$ cat src/rtl/regfile_2r1w_param.sv
// Parametrised 2-read / 1-write register file with byte enables, write-to-read
// bypass, optional hardwired-zero r0 and a per-register busy scoreboard.
module regfile_2r1w_param #(
  parameter int unsigned DATA_W   = 32,
  parameter int unsigned ADDR_W   = 5,
  parameter bit          ZERO_REG = 1'b1,
  parameter bit          BYPASS   = 1'b1
) (
  input  logic                clk,
  input  logic                rst,
  input  logic                wr,
  input  logic [ADDR_W-1:0]   Rw,
  input  logic [DATA_W-1:0]   Din,
  input  logic [DATA_W/8-1:0] wr_be,
  input  logic                re1,
  input  logic [ADDR_W-1:0]   R1,
  input  logic                re2,
  input  logic [ADDR_W-1:0]   R2,
  output logic [DATA_W-1:0]   OUT1,
  output logic [DATA_W-1:0]   OUT2,
  input  logic                busy_set,
  input  logic [ADDR_W-1:0]   busy_addr,
  output logic                busy1,
  output logic                busy2,
  output logic                any_busy
);

  localparam int unsigned NUM_REGS = 2 ** ADDR_W;
  localparam int unsigned NBYTES   = DATA_W / 8;

  logic [DATA_W-1:0]   regs [NUM_REGS];
  logic [NUM_REGS-1:0] busy;
  logic [NUM_REGS-1:0] busy_nxt;
  logic [DATA_W-1:0]   wmerged;
  logic [DATA_W-1:0]   rd1;
  logic [DATA_W-1:0]   rd2;
  logic                wr_eff;
  logic                set_eff;

  // Merged write word doubles as the bypass value, so partial writes forward correctly.
  always_comb begin
    wr_eff  = wr && !(ZERO_REG && (Rw == '0));
    wmerged = regs[Rw];
    for (int unsigned i = 0; i < NBYTES; i++) begin
      if (wr_be[i]) wmerged[8*i +: 8] = Din[8*i +: 8];
    end

    rd1 = regs[R1];
    if (BYPASS && wr_eff && (R1 == Rw)) rd1 = wmerged;
    if (ZERO_REG && (R1 == '0)) rd1 = '0;

    rd2 = regs[R2];
    if (BYPASS && wr_eff && (R2 == Rw)) rd2 = wmerged;
    if (ZERO_REG && (R2 == '0)) rd2 = '0;
  end

  // Clear-by-write first, then set, so a same-edge re-issue leaves the register busy.
  always_comb begin
    set_eff  = busy_set && !(ZERO_REG && (busy_addr == '0));
    busy_nxt = busy;
    if (wr) busy_nxt[Rw] = 1'b0;
    if (set_eff) busy_nxt[busy_addr] = 1'b1;
    if (ZERO_REG) busy_nxt[0] = 1'b0;
  end

  always_ff @(posedge clk or posedge rst) begin
    if (rst) begin
      for (int unsigned i = 0; i < NUM_REGS; i++) regs[i] <= '0;
    end else if (wr_eff) begin
      regs[Rw] <= wmerged;
    end
  end

  always_ff @(posedge clk or posedge rst) begin
    if (rst) begin
      OUT1 <= '0;
      OUT2 <= '0;
      busy <= '0;
    end else begin
      if (re1) OUT1 <= rd1;
      if (re2) OUT2 <= rd2;
      busy <= busy_nxt;
    end
  end

  assign busy1    = busy[R1];
  assign busy2    = busy[R2];
  assign any_busy = |busy;

endmodule

$ cat config.mk
export PLATFORM = ihp-sg13g2
export DESIGN_NAME = regfile_2r1w_param
export DESIGN_NICKNAME = d
export VERILOG_FILES = /design/src/rtl/regfile_2r1w_param.sv
export SDC_FILE = /design/constraint.sdc
export NUM_CORES = 2
export LEC_CHECK = 0
export ABC_AREA = 1
export BUFFER_PORTS_ARGS = -buffer_cell sg13g2_buf_4
export CAP_MARGIN = 20
export CORE_MARGIN = 20
export CORE_UTILIZATION = 50
export DETAILED_ROUTE_END_ITERATION = 6
export PLACE_DENSITY = 0.73
export SKIP_LAST_GASP = 1
export SYNTH_ARGS = -nofsm -noshare
export SYNTH_HDL_FRONTEND = slang
export SYNTH_SLANG_ARGS = --single-unit
$ cat constraint.sdc
create_clock -name clk -period 43.5 [get_ports clk]
set_clock_uncertainty 0.15 [all_clocks]
set_input_delay 10.875 -clock clk [delete_from_list [all_inputs] [get_ports clk]]
set_output_delay 10.875 -clock clk [all_outputs]
set_load 0.01 [all_outputs]
==> Implementation_results.wiki <==
{| class="wikitable"
! Metric !! Value
|-
| Maximum root-to-sink buffer count || 4
|-
| Routability cong. || 0.646
|-
| Final layout net count || 10.5k
|-
| Synthesis Warnings || 1
|-
| Sequential cell area fraction in the yosys report || about two fifths
|-
| Type of origin of the critical path || primary input
|-
| First-pass GRT wire length || 627000 µm
|-
| IO buf count || 128
|-
| Power density normalized to cell area || 24.1 nW/µm²
|-
| Number of synthesized register bits || ~1.1k
|-
| Tap cell count || 0
|-
| Sequence of cells on the critical path || buf_4, inv_1, nor2_1, inv_1, a221oi_1, nand3b_1, buf_4
|-
| Cells after Synth || between 10k and 15k
|-
| Clock buffers created by TritonCTS || roughly 190
|-
| Switching Share || 25.3%
|-
| GRT overflow || 0
|-
| Maximum level of the CTS H-tree || 5
|-
| Critical-path maximum fanout || 8
|-
| Total cell area at the placement stage || 130000 µm²
|-
| Hold-fix buffers, CTS || 0
|-
| RSZ-0062 raised after global routing || false
|-
| Cell-internal power || 2.49 mW
|-
| Crit-path slowest cell || inv_1
|-
| Most frequent standard cell in the layout excluding fill and tap cells || a21oi_1
|-
| Amount of wire on Metal4 after detailed routing || 70000 µm
|-
| Pins over their fanout limit || 2
|-
| Transition at the pin with the smallest max-transition slack || roughly 1.5 ns
|-
| GR Util All Layers || between 15 and 20%
|-
| Critical path type || primary input to output pin
|-
| Buffer count from post-CTS setup fixing || 0
|-
| CORE AREA || 273000 µm²
|-
| Cell Count, Final, Fillers Out || 10.4k
|-
| Number of pins with negative max-slew slack in the final report || 0
|-
| Worst setup slack after placement || 19.90 ns
|-
| Crit path setup slack, layout || 19.85 ns
|-
| Routed wire length || 451000 µm
|-
| Highest achievable clock rate || between 0.04 and 0.05 GHz
|-
| Fraction of final layout cells with drive strength greater than 1 || between 6 and 7%
|-
| Fill count || 15.9k
|-
| TritonCTS clock tree || done
|-
| Setup crit end kind || output pin
|-
| Total die area || about 320000 µm²
|-
| Number of primary I/O pins || 129
|-
| Post-CTS sizing || 0
|-
| Count of placed standard cells including taps || about 10k
|-
| Critical path's top delay family || buffers and inverters
|-
| Tcrit/Tclk final || 54.4%
|-
| Initial antenna violation count || 1
|-
| Delay of the slowest cell on the worst path || 0.54 ns
|-
| Net Count, Synth || 10.1k
|-
| Violation count after the first detailed-routing iteration || 10.2k
|-
| Crit path DAT || 12.63 ns
|-
| # setup viols final || 0
|-
| Worst IR Drop VDD || roughly 960 µV
|-
| Vias in the first global route || between 70k and 80k
|-
| Power share of the sequential group || 54.6%
|-
| Clock latency of the later-clocked register in the worst-skew pair || between 0.4 and 0.5 ns
|-
| Detailed-route wire length per cell || 43.1 µm
|-
| First drt pass iteration count || 6
|-
| Buffers & Inverters on Critical Path || 4
|-
| Static leakage || 9170 nW
|-
| Final worst path period need || approximately 24 ns
|-
| Vias || 80.8k
|-
| Post-route cell area || 139000 µm²
|-
| Post-synthesis area per instance || 13.7 µm²
|-
| Leading register cell type out of synthesis || dfrbpq_1
|-
| Net switching power figure || 845 µW
|-
| Logic pwr share || 15.9%
|-
| Critical path data required time || 32.48 ns
|-
| Number of hold violations in the final report || 0
|-
| Share of total power in the clock network || 29.5%
|-
| # rows || 138
|-
| Violations in the final reports || fanout limit
|-
| Die span in y || 564 µm
|-
| Clock sink count || 1087
|-
| Starting utilization of the core area || 50.3%
|-
| Slew margin rel. || 39.9%
|-
| Number of nets still failing antenna checks after routing || 0
|-
| Layout area overhead || 0.772%
|-
| Highest-count cells in the layout ignoring fill and taps || 1579 x a21oi_1, 1539 x nand2_1, 1449 x nor2_1
|-
| HPWL reported at the end of detailed placement || 344000 µm
|-
| Die X || about 560 µm
|-
| Run status || complete, but fails checks
|-
| DRT Metal2 WL || 165000 µm
|-
| Clock transition at the registers of the reported paths || about 0.02 ns
|-
| Netlist Area Pre-Place || 138000 µm²
|-
| Number of distinct library cell variants in the gate-level netlist after synthesis || 34
|-
| Vias/cell || 7.74
|-
| Clk root buf || buf_16
|-
| Kind of path behind the tightest hold check || register to register
|-
| Largest net degree at the start of global routing || 17
|-
| Hold WS || 0.142 ns
|-
| Number of design rule violations left after detail routing || 0
|-
| Final-layout setup total negative slack || 0 ns
|-
| Routed Metal3 length || between 200000 and 250000 µm
|-
| Number of max-cap violations || 0
|}
-- registers in the layout (all words and copies together), names as in the netlist --
register and count:
OUT2 32, regs 992, busy 31, OUT1 32
-- power groups by stage --
stage	logic [mW]	registers, mW	clock network (mW)
floorplan	0.478	1.84	0
global placement	0.491	1.82	0
detailed placement	0.509	1.82	0
CTS	0.512	1.81	0.970
global route	0.577	1.84	1.01
finish	0.532	1.83	0.988
-- layer usage --
metal	track usage, %	vias up	part of all wire [%]
Metal5	1.13	-	2.9
Metal4	3.91	891	16
Metal3	29.0	7879	45
Metal2	36.9	37400	37
Metal1	-	34700	-
-- area by class of cell --
cell class	count	area (µm²)	share of cell area, %
flip-flops and latches	1087	53300	38.4
repair buffers	1495	11800	8.50
clock inverters	1	5.44	0.00393
multi-input cells	7121	61700	44.5
clock buffers	193	8750	6.32
diodes	3	16.3	0.0118
inverters	544	3070	2.21
-- cell usage after synthesis (194+ instances only) --
master / instances / area, µm²
a21oi_1: 1579 / 14300
a21oi_2: 194 / 2820
a22oi_1: 439 / 4760
buf_1: 365 / 2650
buf_2: 289 / 2620
buf_4: 210 / 3050
buf_8: 293 / 6910
dfrbpq_1: 1087 / 53300
inv_1: 515 / 2800
nand2_1: 1539 / 11200
nand2b_1: 212 / 1920
nand3_1: 547 / 4960
nor2_1: 1449 / 10500
o21ai_1: 780 / 7080
-- path summary, 6_finish.rpt --
check                                 startpoint                     to  slack (ns)  depth (start not counted)
setup / recovery                           R2[3]                  busy2       19.85                          7
hold / removal              OUT1[16]$_DFFE_PP0P_   OUT1[16]$_DFFE_PP0P_        0.14                          2
setup reg to reg           regs[735]$_DFFE_PP0P_   OUT1[31]$_DFFE_PP0P_       41.29                         15
hold reg to reg             OUT1[16]$_DFFE_PP0P_   OUT1[16]$_DFFE_PP0P_        0.14                          2
max in group asynchronous                    rst  regs[162]$_DFFE_PP0P_       29.67                         13
min in group asynchronous                    rst  regs[618]$_DFFE_PP0P_       10.64                          2
-- kinds of logic after synthesis --
group,synth area share (%)
buffers and inverters,16.4
AO/OA/AOI/OAI,21.4
AND/OR/NAND/NOR,23.4
multiplexers,0.0396
XOR/XNOR,0.106
flip-flops,38.7
-- through the flow --
step / utilization [%] / power [mW]
2_1_floorplan: - / 2.32
6_report: 50.7 / 3.35
4_1_cts: 50.7 / 3.30
3_5_place_dp: 47.5 / 2.33
3_3_place_gp: 47.5 / 2.31
5_1_grt: 50.7 / 3.42
-- worst min-delay path: stages (launching register included) --
cell	delay [ns]
dfrbpq_1	0.17
nand2_1	0.04
nand2_1	0.04
Power figures use the tool's default switching activity.
